File: src/rtl/ps2_pkg.sv
// Shared PS/2 keyboard command/response codes and the controller state encoding.
package ps2_pkg;

  localparam logic [7:0] PS2_RESET    = 8'hFF;
  localparam logic [7:0] PS2_SET_LED  = 8'hED;
  localparam logic [7:0] PS2_ACK      = 8'hFA;
  localparam logic [7:0] PS2_RESEND   = 8'hFE;
  localparam logic [7:0] PS2_BAT_OK   = 8'hAA;
  localparam logic [7:0] PS2_BAT_FAIL = 8'hFC;

  typedef enum logic [2:0] {
    INIT_SEND = 3'd0,
    TX_WAIT   = 3'd1,
    RESP_WAIT = 3'd2,
    BAT_WAIT  = 3'd3,
    IDLE      = 3'd4,
    LED_SEND  = 3'd5,
    LED_DATA  = 3'd6,
    ERR       = 3'd7
  } ps2_state_t;

  // A resend re-enters the send state that originally produced the byte.
  function automatic ps2_state_t send_state_of(input logic [7:0] b);
    case (b)
      PS2_RESET:   return INIT_SEND;
      PS2_SET_LED: return LED_SEND;
      default:     return LED_DATA;
    endcase
  endfunction

endpackage

File: src/rtl/ps2_rx_fifo.sv
// First-word-fall-through byte FIFO; a push when full is dropped and flagged.
module ps2_rx_fifo #(
  parameter int DEPTH = 8,
  parameter int WIDTH = 8
) (
  input  logic             clk,
  input  logic             rst,
  input  logic             push,
  input  logic [WIDTH-1:0] push_data,
  input  logic             pop,
  output logic [WIDTH-1:0] head_data,
  output logic             empty,
  output logic             full,
  output logic             overflow
);
  localparam int AW = (DEPTH > 1) ? $clog2(DEPTH) : 1;
  localparam logic [AW:0] FULL_COUNT = DEPTH[AW:0];

  logic [WIDTH-1:0] mem [DEPTH];
  logic [AW-1:0]    wr_ptr_reg, rd_ptr_reg;
  logic [AW:0]      count_reg;
  logic             overflow_reg;
  logic             do_push, do_pop;

  assign empty     = (count_reg == '0);
  assign full      = (count_reg == FULL_COUNT);
  assign do_pop    = pop && !empty;
  // A pop in the same cycle frees the slot, so a push on full still lands.
  assign do_push   = push && (!full || do_pop);
  assign head_data = empty ? '0 : mem[rd_ptr_reg];
  assign overflow  = overflow_reg;

  always_ff @(posedge clk) begin
    if (do_push) mem[wr_ptr_reg] <= push_data;
  end

  always_ff @(posedge clk) begin
    if (rst) begin
      wr_ptr_reg   <= '0;
      rd_ptr_reg   <= '0;
      count_reg    <= '0;
      overflow_reg <= 1'b0;
    end else begin
      if (do_push) wr_ptr_reg <= wr_ptr_reg + 1'b1;
      if (do_pop)  rd_ptr_reg <= rd_ptr_reg + 1'b1;
      count_reg <= count_reg + (AW+1)'(do_push) - (AW+1)'(do_pop);
      if (push && !do_push) overflow_reg <= 1'b1;
    end
  end

endmodule

File: src/rtl/ps2_kbd_ctrl.sv
// PS/2 keyboard command sequencer: reset/BAT bring-up, LED writes with
// ACK/resend/timeout retry, and a scan-code FIFO for unsolicited bytes.
module ps2_kbd_ctrl #(
  parameter int TIMEOUT_CYCLES     = 1_000_000,
  parameter int BAT_TIMEOUT_CYCLES = 50_000_000,
  parameter int MAX_RETRY          = 3,
  parameter int FIFO_DEPTH         = 8
) (
  input  logic       clk,
  input  logic       rst,
  output logic [7:0] tx_data,
  output logic       tx_req,
  input  logic       tx_ready,
  input  logic [7:0] rx_data,
  input  logic       rx_ready,
  input  logic [2:0] led_state,
  input  logic       led_update,
  output logic [7:0] scan_data,
  output logic       scan_valid,
  input  logic       scan_pop,
  output logic       init_done,
  output logic       busy,
  output logic       error,
  output logic       overflow
);
  import ps2_pkg::*;

  localparam int TMAX = (BAT_TIMEOUT_CYCLES > TIMEOUT_CYCLES) ? BAT_TIMEOUT_CYCLES : TIMEOUT_CYCLES;
  localparam int TW   = $clog2(TMAX) + 1;
  localparam logic [TW-1:0] TO_LOAD  = TW'(TIMEOUT_CYCLES - 1);
  localparam logic [TW-1:0] BAT_LOAD = TW'(BAT_TIMEOUT_CYCLES - 1);
  localparam logic [7:0]    RETRY_LIMIT = 8'(MAX_RETRY);

  ps2_state_t    state_reg, state_next;
  logic [7:0]    cur_byte_reg, cur_byte_next;
  logic [7:0]    retry_reg, retry_next;
  logic [TW-1:0] timer_reg, timer_next;
  logic [2:0]    led_latched_reg, led_latched_next;
  logic          led_pending_reg, led_pending_next;
  logic          init_done_reg, init_done_next;
  logic          error_reg, error_next;
  logic          busy_reg, busy_next;
  logic          tx_req_reg, tx_req_next;
  logic [7:0]    tx_data_reg, tx_data_next;
  logic          fifo_push, fifo_empty, fifo_full_unused;
  logic          resend;

  always_comb begin
    state_next       = state_reg;
    cur_byte_next    = cur_byte_reg;
    retry_next       = retry_reg;
    timer_next       = (timer_reg == '0) ? '0 : timer_reg - 1'b1;
    led_latched_next = led_latched_reg;
    led_pending_next = led_pending_reg;
    init_done_next   = init_done_reg;
    error_next       = error_reg;
    tx_req_next      = 1'b0;
    tx_data_next     = tx_data_reg;
    fifo_push        = rx_ready;
    resend           = 1'b0;

    // Requests arriving mid-sequence are remembered (latest value wins).
    if (led_update && state_reg != IDLE && state_reg != ERR) begin
      led_latched_next = led_state;
      led_pending_next = 1'b1;
    end

    case (state_reg)
      INIT_SEND, LED_SEND, LED_DATA: begin
        tx_req_next  = 1'b1;
        tx_data_next = cur_byte_reg;
        timer_next   = TO_LOAD;
        state_next   = TX_WAIT;
      end
      TX_WAIT: begin
        if (tx_ready) begin
          timer_next = TO_LOAD;
          state_next = RESP_WAIT;
        end else if (timer_reg == '0) begin
          resend = 1'b1;
        end
      end
      RESP_WAIT: begin
        if (rx_ready && rx_data == PS2_ACK) begin
          fifo_push  = 1'b0;
          retry_next = '0;
          if (cur_byte_reg == PS2_RESET) begin
            timer_next = BAT_LOAD;
            state_next = BAT_WAIT;
          end else if (cur_byte_reg == PS2_SET_LED) begin
            cur_byte_next = {5'b0, led_latched_reg};
            state_next    = LED_DATA;
          end else begin
            state_next = IDLE;
          end
        end else if (rx_ready && rx_data == PS2_RESEND) begin
          fifo_push = 1'b0;
          resend    = 1'b1;
        end else if (timer_reg == '0) begin
          resend = 1'b1;
        end
      end
      BAT_WAIT: begin
        if (rx_ready && rx_data == PS2_BAT_OK) begin
          fifo_push      = 1'b0;
          init_done_next = 1'b1;
          state_next     = IDLE;
        end else if (rx_ready && rx_data == PS2_BAT_FAIL) begin
          fifo_push  = 1'b0;
          state_next = ERR;
        end else if (timer_reg == '0) begin
          state_next = ERR;
        end
      end
      IDLE: begin
        if (led_update || led_pending_reg) begin
          if (led_update) led_latched_next = led_state;
          led_pending_next = 1'b0;
          cur_byte_next    = PS2_SET_LED;
          retry_next       = '0;
          state_next       = LED_SEND;
        end
      end
      ERR:     state_next = ERR;
      default: state_next = INIT_SEND;
    endcase

    if (resend) begin
      if (retry_reg < RETRY_LIMIT) begin
        retry_next = retry_reg + 1'b1;
        state_next = send_state_of(cur_byte_reg);
      end else begin
        state_next = ERR;
      end
    end

    if (state_next == ERR) error_next = 1'b1;
    busy_next = !(state_next == IDLE || state_next == ERR);
  end

  always_ff @(posedge clk) begin
    if (rst) begin
      state_reg       <= INIT_SEND;
      cur_byte_reg    <= PS2_RESET;
      retry_reg       <= '0;
      timer_reg       <= '0;
      led_latched_reg <= '0;
      led_pending_reg <= 1'b0;
      init_done_reg   <= 1'b0;
      error_reg       <= 1'b0;
      busy_reg        <= 1'b1;
      tx_req_reg      <= 1'b0;
      tx_data_reg     <= '0;
    end else begin
      state_reg       <= state_next;
      cur_byte_reg    <= cur_byte_next;
      retry_reg       <= retry_next;
      timer_reg       <= timer_next;
      led_latched_reg <= led_latched_next;
      led_pending_reg <= led_pending_next;
      init_done_reg   <= init_done_next;
      error_reg       <= error_next;
      busy_reg        <= busy_next;
      tx_req_reg      <= tx_req_next;
      tx_data_reg     <= tx_data_next;
    end
  end

  ps2_rx_fifo #(
    .DEPTH (FIFO_DEPTH),
    .WIDTH (8)
  ) u_fifo (
    .clk       (clk),
    .rst       (rst),
    .push      (fifo_push),
    .push_data (rx_data),
    .pop       (scan_pop),
    .head_data (scan_data),
    .empty     (fifo_empty),
    .full      (fifo_full_unused),
    .overflow  (overflow)
  );

  assign scan_valid = !fifo_empty;
  assign tx_req     = tx_req_reg;
  assign tx_data    = tx_data_reg;
  assign init_done  = init_done_reg;
  assign error      = error_reg;
  assign busy       = busy_reg;

endmodule

File: config.mk
export PLATFORM = asap7
export DESIGN_NAME = ps2_kbd_ctrl
export DESIGN_NICKNAME = d
export VERILOG_FILES = /design/src/rtl/ps2_pkg.sv /design/src/rtl/ps2_rx_fifo.sv /design/src/rtl/ps2_kbd_ctrl.sv
export SDC_FILE = /design/constraint.sdc
export NUM_CORES = 1
export LEC_CHECK = 0
export BUFFER_PORTS_ARGS = -buffer_cell BUFx2_ASAP7_75t_R
export CAP_MARGIN = 10
export CORE_AREA = 3 3 16.5 16.7
export CORNER = BC
export DETAILED_ROUTE_END_ITERATION = 6
export DIE_AREA = 0 0 19.5 19.7
export PLACE_DENSITY = 0.77
export SETUP_SLACK_MARGIN = 30.0
export SLEW_MARGIN = 10
export SYNTH_ARGS = -nofsm -noshare
export SYNTH_HDL_FRONTEND = slang
export SYNTH_SLANG_ARGS = --single-unit
export TNS_END_PERCENT = 20
File: constraint.sdc
# times in ps, capacitances in fF
create_clock -name clk -period 234 [get_ports clk]
set_clock_uncertainty 5 [all_clocks]
set_input_delay 23.4 -clock clk [delete_from_list [all_inputs] [get_ports clk]]
set_output_delay 23.4 -clock clk [all_outputs]
set_load 5 [all_outputs]
==> flow_summary.yaml, run 1 <==
sta:
  rsz0062_at_grt: "true"
  tightest_slew_ps: 71.6
  fmax_mhz: 3740
  setup_viol: 9
  hold_viol_final: 0
  drv_slew: 0
  slew_headroom: 0.776
  fin_crit_sh: 1.14
  worst_slack_ps: -33.3
  min_period_ps: 267
  tns_ps: -250
logic_synthesis:
  synth_area_leader_cell: "DFFHQNx1"
  syn_nets: 778
  ys.flop_type: "DFFHQNx1"
  ys_top_cells_by_area: "DFFHQNx1, NAND2x1, OA21x2"
  syn_avg_cell_area_um2: 0.129
  netlist_top_cells_count: "DFFHQNx1, NAND2x1, INVx1"
  synth_top_area_frac: 0.398
  ys_types: 38
  synthArstFlopShare: 0
  syn_inst: 760
  netlist_area_um2: 98.1
  ys_ff_latch: 134
  ys_warn_count: 1
  synth.most_common_cell: "DFFHQNx1"
  yosysSeqAreaShare: 0.398
detailed_routing:
  antenna_left: 0
  drt_iter0_drc: 121
  routed-via-count: 7104
  first_pass_iters: 4
  wl_mm: 2.03
  vias_per_cell: 6.95
  drc: 0
  wire_per_inst_um: 1.99
cts:
  cts_sinks: 134
  clk_latency_ps: 62
  numCtsBuffers: 17
  cts-htree-levels: 4
  cts_tree: "done"
  clkTransAtPathRegs_ps: 11
  clockBufferDepth: 2
  clock-root-buffer: "BUFx4"
floorplanning:
  fp.dieW_um: 19.5
  dieArea_um2: 384
  coreArea_um2: 178
  start_util: 0.552
  die_h_um: 19.7
  ioPinCount: 39
  num_rows: 49
setup_path:
  cp_data_required_time_ps: 206
  worstSetupPathType: "flip-flop to primary output"
  worstSetupEndpointType: "primary output"
  cp.arrival_ps: 239
  crit_path_start_kind: "flip-flop"
  cp_max_fo: 8
layout:
  layout-drive-gt1-share: 0.510
  area_growth_syn_to_layout_pct: 25.6
  nets: 929
  final_core_util: 0.693
  largest_register_ff_count: 64
  final_cells: 1022
  antenna_cells: 0
  fillers: 800
pwr:
  irDropWorstVdd_mv: 7.53
  p_leak_nw: 88.1
  power_mw: 3.40
  powerDensity_nw_per_um2: 27600
grt:
  grt_max_degree: 28
  overflow: 0
  grt_pass1_vias: 6806
  grt_usage: 0.0637
  grt_pass1_wl_mm: 3.23
place:
  gp_congestion: 0.559
  port-buffer-count: 38
  dp.cells: 945
  hpwl_mm: 1.42
hold_path:
  hp-class: "input port to flip-flop"
run:
  maxCapViolCount: 0
status:
  status: "finished with violations"
  violations: "negative setup slack"
-- power by group --
group	switching [mW]	total [mW]	internal, mW
combinational	0.484	1.10	0.612
clock	0.373	1.02	0.647
sequential	0.148	1.29	1.14
-- cells by family (layout without fill, tap and decap cells) --
kind of cell | after synthesis | count (layout) | synth area share
AO/OA/AOI/OAI | 184 | 184 | 0.198
AND/OR/NAND/NOR | 299 | 299 | 0.281
adder cells (fa/ha/maj) | 1 | 1 | 0.00208
XOR/XNOR | 24 | 24 | 0.0392
flip-flops | 134 | 134 | 0.398
buffers and inverters | 118 | 282 | 0.0816
-- worst max-delay path, cell delays in order (launching register included) --
cell,delay [ps]
DFFHQNx2,56
BUFx6f,22
NAND2x2,6
OA211x2,25
OR3x1,20
OA211x2,29
BUFx6f,15
-- area by class of cell --
class | instances | area, um2 | area share
Clock buffer | 26 | 5.28 | 0.0428
Inverter | 70 | 3.22 | 0.0261
Timing Repair Buffer | 180 | 16.4 | 0.133
Sequential cell | 134 | 39.1 | 0.317
Multi-Input combinational cell | 508 | 55.8 | 0.453
Tap cell | 98 | 2.86 | 0.0232
Clock inverter | 6 | 0.583 | 0.00473
-- final timing paths --
check | endpoint | from | cells past startpoint | slack, ps
worst max-delay path | scan_data[2] | flip-flop | 6 | -33
worst min-delay path | u_fifo.count_reg[3] | scan_pop | 5 | 1
worst max register to register | u_fifo.count_reg[2] | state_reg[1] | 10 | -1
worst min register to register | retry_reg[4] | retry_reg[4] | 1 | 33
-- cells in the final DEF, fill, tap and decap left out, types with 20 or more instances in the layout --
cell and count:
AND2x2 30, AND3x1 30, AO21x1 54, BUFx2 68, BUFx3 89, BUFx6f 24
DFFHQNx1 133, INVx1 63, NAND2x1 54, NAND2x2 45, NOR2x1 36, OA211x2 44
OA21x2 57, OR3x1 20
-- metrics by stage --
stage          hold slack (ps)  setup slack [ps]  area, um2
6_report                  1.31             -33.3        123
2_1_floorplan             24.0             -20.1        100
3_3_place_gp              31.1             -19.3        109
3_5_place_dp              31.7             -22.7        109
5_1_grt                  0.821             -40.4        123
4_1_cts                  0.159             -32.4        121
-- layer usage --
layer,up-vias,track usage,wire (um)
M6,0,0,0
M5,0,0.0177,54
M7,-,0,0
M1,2871,-,-
M3,321,0.141,1080
M2,3871,0.124,711
M4,41,0.0236,183
-- timing repair --
action / 4_1_cts / 5_1_grt
setup buffers: 7 / 3
setup endpoints to repair: 120 / 118
pin swaps: 78 / 77
cloned: 7 / 1
endpoints found under the hold margin: 54 / 3
gates resized for setup: 79 / 34
hold buffers: 25 / 2
Power figures use the tool's default switching activity.
==> run 2: changes to the inputs <==
MAX_ROUTING_LAYER = M5   (was not set)
PLACE_DENSITY = 0.74   (was 0.77)
clock period = 280 ps   (was 234 ps; I/O delays follow)
==> run 2 against run 1 <==
  * The run now ends clean
  * Combinational power is 25% lower
  * Worst hold slack gained 2.0 ps
  * Final area fell by 10%
  * Worst setup slack gained 41 ps
  * Largest cell class unchanged
  * Largest power group unchanged
==> flow_summary.yaml, run 2 (synthesis results as in run 1) <==
place:
  port-buffer-count: 38
  dp.cells: 880
  hpwl_mm: 1.31
  gp_congestion: 0.582
detailed_routing:
  drt_iter0_drc: 177
  first_pass_iters: 4
  wire_per_inst_um: 2.02
  routed-via-count: 6715
  antenna_left: 0
  drc: 0
  wl_mm: 1.91
  vias_per_cell: 7.11
run:
  maxCapViolCount: 0
grt:
  grt_pass1_wl_mm: 3.13
  grt_usage: 0.0794
  use_m4: 0.0215
  grt_pass1_vias: 6423
  grt_max_degree: 20
  m3_usage: 0.127
  overflow: 0
  m2_usage: 0.129
  top_usage_layer: "M2"
layout:
  final_cells: 945
  area_growth_syn_to_layout_pct: 13.1
  largest_register_ff_count: 64
  antenna_cells: 0
  nets: 854
  final_cell_mix: "DFFHQNx1, NAND2x1, INVx1, BUFx2, OA21x2"
  layout-drive-gt1-share: 0.381
  layout_commonest_cell: "DFFHQNx1"
  fillers: 878
  final_core_util: 0.624
sta:
  hold_viol_final: 0
  fin_crit_sh: 0.974
  drv_slew: 0
  min_period_ps: 273
  tightest_slew_ps: 104
  fmax_mhz: 3670
  slew_headroom: 0.674
  setup_viol: 0
  tns_ps: 0
  rsz0062_at_grt: "true"
setup_path:
  worstSetupPathType: "flip-flop to primary output"
  worstSetupEndpointType: "primary output"
  cp_max_fo: 6
  cp_data_required_time_ps: 247
  cp.arrival_ps: 240
  crit_path_start_kind: "flip-flop"
cts:
  clock-root-buffer: "BUFx4"
  clockBufferDepth: 2
  clkTransAtPathRegs_ps: 11
  clk_latency_ps: 62
  numCtsBuffers: 17
  cts_sinks: 134
  cts-htree-levels: 4
  cts_tree: "done"
hold_path:
  hp-class: "input port to flip-flop"
pwr:
  power_mw: 2.66
  p_leak_nw: 73.9
  powerDensity_nw_per_um2: 24000
  irDropWorstVdd_mv: 6.41
floorplanning:
  die_h_um: 19.7
  ioPinCount: 39
  fp.dieW_um: 19.5
  start_util: 0.552
  coreArea_um2: 178
  num_rows: 49
  dieArea_um2: 384
status:
  status: "completed"
## run 2: cell types whose count changed in the layout (fill, tap and decap cells not counted), sizes merged
cell,previous run,this run
BUF,206,135
INV,76,70
## run 2: what timing repair did
item                                   CTS  global route
resized for setup                       32             3
pin swaps                                8             3
setup buffers                            4             0
gates cloned                             6             0
hold buffers                            25             0
endpoints found under the hold margin   58             0
setup endpoints to repair               26            38
## run 2: final timing paths
path              slack [ps]  depth (start not counted)         start                   to
hold reg to reg           32                          1  retry_reg[6]         retry_reg[6]
setup reg to reg          21                          8  state_reg[1]     u_fifo.mem[6][6]
hold / removal             3                          5      scan_pop  u_fifo.count_reg[3]
setup / recovery           7                          6     flip-flop         scan_data[3]
## run 2: through the flow
| stage | setup WS [ps] | area [um2] | hold WS [ps] |
|---|---|---|---|
| 2_1_floorplan | 22.3 | 98.4 | 28.6 |
| 5_1_grt | 1.08 | 111 | 0.871 |
| 3_3_place_gp | 1.41 | 102 | 31.2 |
| 4_1_cts | 7.00 | 111 | 1.71 |
| 3_5_place_dp | -1.98 | 102 | 31.5 |
| 6_report | 7.41 | 111 | 3.34 |
## run 2: worst max-delay path, cell delays in order, from the launching register on
cell	delay (ps)
DFFHQNx2	57
BUFx6f	22
NAND2x1	6
OA211x2	26
OR3x1	20
OA211x2	28
BUFx6f	15
## run 2: area by class of cell
class,instances,area [um2],area share
flip-flops and latches,134,39.1,0.352
well taps,98,2.86,0.0257
clock buffers,30,5.29,0.0477
repair buffers,105,9.35,0.0842
inverters,70,3.25,0.0293
multi-input cells,508,51.2,0.461
## run 2: power breakdown
group          internal, mW  total, mW  switching, mW
Sequential            0.953       1.05          0.101
Clock                 0.509      0.783          0.274
Combinational         0.449      0.825          0.376
Total                  1.91       2.66          0.750
## run 2: metal layers
layer  vias to the layer above  routed length [um]
M7                           -                   0
M3                         338                 965
M5                           0                  54
M4                          43                 192
M6                           0                   0
M1                        2719                   -
M2                        3615                 692
==> run 3: changes to the inputs <==
--- a/config.mk
+++ b/config.mk
@@ -9,8 +9,8 @@
 export CAP_MARGIN = 10
-export CORE_AREA = 3 3 16.5 16.7
+export CORE_AREA = 3 3 15.8 16
 export CORNER = BC
 export DETAILED_ROUTE_END_ITERATION = 6
-export DIE_AREA = 0 0 19.5 19.7
+export DIE_AREA = 0 0 18.8 19
 export MAX_ROUTING_LAYER = M5
-export PLACE_DENSITY = 0.74
+export PLACE_DENSITY = 0.81
 export SETUP_SLACK_MARGIN = 30.0
==> constraint.sdc (replaced) <==
# times in ps, capacitances in fF
create_clock -name clk -period 280 [get_ports clk]
set_clock_uncertainty 5 [all_clocks]
set_input_delay 56 -clock clk [delete_from_list [all_inputs] [get_ports clk]]
set_output_delay 56 -clock clk [all_outputs]
set_load 5 [all_outputs]
==> run 3 against run 2 <==
  * The flow now finishes with violations (negative setup slack)
  * First-iteration DRC count fell by 15%
  * Critical endpoint is now scan_data[0]
  * Worst hold slack improved by 5.7 ps
  * Sequential share of layout area rose by 0.15 points
  * Die area fell by 7.0%
  * Worst setup slack got worse by 26 ps
  * Fmax fell by 8.7%
  * Register-to-register slack improved by 8 ps
  * Sequential power barely moved
  * Power rose by 3.2%
  * Final area fell by 0.38%
  * Final cell count fell by 2.5%
  * Core utilization rose by 6.0 points
==> flow_summary.yaml, run 3 (synthesis results as in run 1) <==
floorplanning:
  num_rows: 47
  die_h_um: 19
  ioPinCount: 39
  coreArea_um2: 162
  fp.dieW_um: 18.8
  start_util: 0.607
  dieArea_um2: 357
layout:
  area_growth_syn_to_layout_pct: 12.7
  regArea_um2: 39.1
  largest_register_ff_count: 64
  antenna_cells: 0
  fillers: 791
  nets: 832
  layout-drive-gt1-share: 0.380
  final_core_util: 0.684
  final_cell_mix: "DFFHQNx1, NAND2x1, INVx1, OA21x2, AO21x1"
  layout_commonest_cell: "DFFHQNx1"
  multi_input_area_um2: 51.7
hold_path:
  hp-class: "input port to flip-flop"
cts:
  cts_tree: "done"
  clockBufferDepth: 2
  clock-root-buffer: "BUFx4"
  clk_latency_ps: 62
  cts-htree-levels: 4
  numCtsBuffers: 17
  cts_sinks: 134
  clkTransAtPathRegs_ps: 12
  postCtsSetupBuffers: 0
setup_path:
  cp_max_fo: 6
  critPathSlowestCell: "DFFHQNx2"
  crit_chain: "BUFx6f, NAND2x1, OA211x2, OR3x1, OA211x2, BUFx6f"
  cp_data_required_time_ps: 219
  critical-path-max-stage-delay_ps: 54
  worstSetupPathType: "flip-flop to primary output"
  worstSetupEndpointType: "primary output"
  worst-path-buf-inv: 2
  crit_path_start_kind: "flip-flop"
  critPathTopFamily: "compound AO/OA/AOI/OAI gates"
  cp.arrival_ps: 238
status:
  violations: "negative setup slack"
  status: "finished with violations"
pwr:
  switching_share: 0.279
  p_int_mw: 1.98
  power_mw: 2.75
  p_sw_mw: 0.766
  combPwrFrac: 0.292
  powerDensity_nw_per_um2: 24800
  p_leak_nw: 74.3
  irDropWorstVdd_mv: 7.23
  p_clk_frac: 0.323
  seqPwrFrac: 0.385
grt:
  grt_pass1_vias: 6335
  overflow: 0
  grt_pass1_wl_mm: 2.99
  grt_usage: 0.0830
  grt_max_degree: 37
sta:
  fmax_mhz: 3350
  whs_ps: 9.03
  fin_crit_sh: 1.07
  tightest_slew_ps: 70.2
  rsz0062_at_grt: "true"
  slew_headroom: 0.781
  min_period_ps: 299
  worst_slack_ps: -18.6
  drv_slew: 0
  hold_viol_final: 0
  setup_viol: 8
run:
  maxCapViolCount: 0
detailed_routing:
  wl_mm: 1.85
  wl_m2_um: 663
  drc: 0
  vias_per_cell: 7.18
  dr_wl_m4_um: 155
  first_pass_iters: 4
  routed-via-count: 6610
  drt_iter0_drc: 151
  wl_m3_um: 980
  antenna_left: 0
  wire_per_inst_um: 2.01
place:
  port-buffer-count: 38
  hpwl_mm: 1.35
  gp_congestion: 0.635
run 3: changes by cell type in the layout (fill, tap and decap cells not counted), moves of 3 or more:
cell,before,now
NAND2x1,98,90
BUFx2,64,35
NAND2x2,1,9
BUFx6f,12,15
run 3: power by group through the flow:
stage / registers (mW) / clock network, mW / logic [mW]
2_1_floorplan: 1.06 / 0 / 0.680
3_3_place_gp: 1.07 / 0 / 0.757
3_5_place_dp: 1.07 / 0 / 0.767
4_1_cts: 1.06 / 0.891 / 0.802
5_1_grt: 1.06 / 0.914 / 0.838
6_report: 1.06 / 0.886 / 0.803
run 3: path summary, 6_finish.rpt:
path	slack, ps	from	endpoint	cells past startpoint
worst min-delay path	9	led_state[1]	led_latched_reg[1]	2
worst min register to register	32	retry_reg[6]	retry_reg[6]	1
worst max-delay path	-19	flip-flop	scan_data[0]	6
worst max register to register	29	state_reg[1]	u_fifo.mem[7][5]	8
run 3: cell type report:
cell class | instances | share of cell area
inverters | 70 | 0.0291
multi-input cells | 508 | 0.467
well taps | 94 | 0.0248
clock buffers | 30 | 0.0541
clock inverters | 2 | 0.00132
repair buffers | 83 | 0.0699
flip-flops and latches | 134 | 0.354
run 3: stage by stage:
stage                     setup TNS (ps)  instances  instance area, um2  worst slack (ps)
after CTS                           -163        921                 110             -21.6
final                               -130        921                 111             -18.6
after global routing                -197        921                 111             -26.9
after floorplan                    -5.74        760                99.7             -5.74
after global placement             -1.76        885                 103             -1.26
after detailed placement           -16.0        885                 103             -2.37
run 3: layer usage:
layer | GRT usage | vias up | part of all wire
M3 | 0.139 | 314 | 0.53
M6 | - | 0 | 0
M7 | - | - | 0
M4 | 0.0252 | 41 | 0.084
M1 | - | 2677 | -
M5 | 0.0180 | 0 | 0.028
M2 | 0.126 | 3578 | 0.36
run 3: worst reg2reg max path: cells and delay by family (launching register included):
family | cells | stage delay (ps)
buf+inv | 2 | 48
compound gates | 3 | 62
flops | 1 | 47
simple gates | 3 | 82
run 3: timing repair:
action,in CTS,in global routing
gates cloned,4,0
pin swaps,0,5
hold buffers,0,0
setup endpoints to repair,8,17
gates resized for setup,29,8
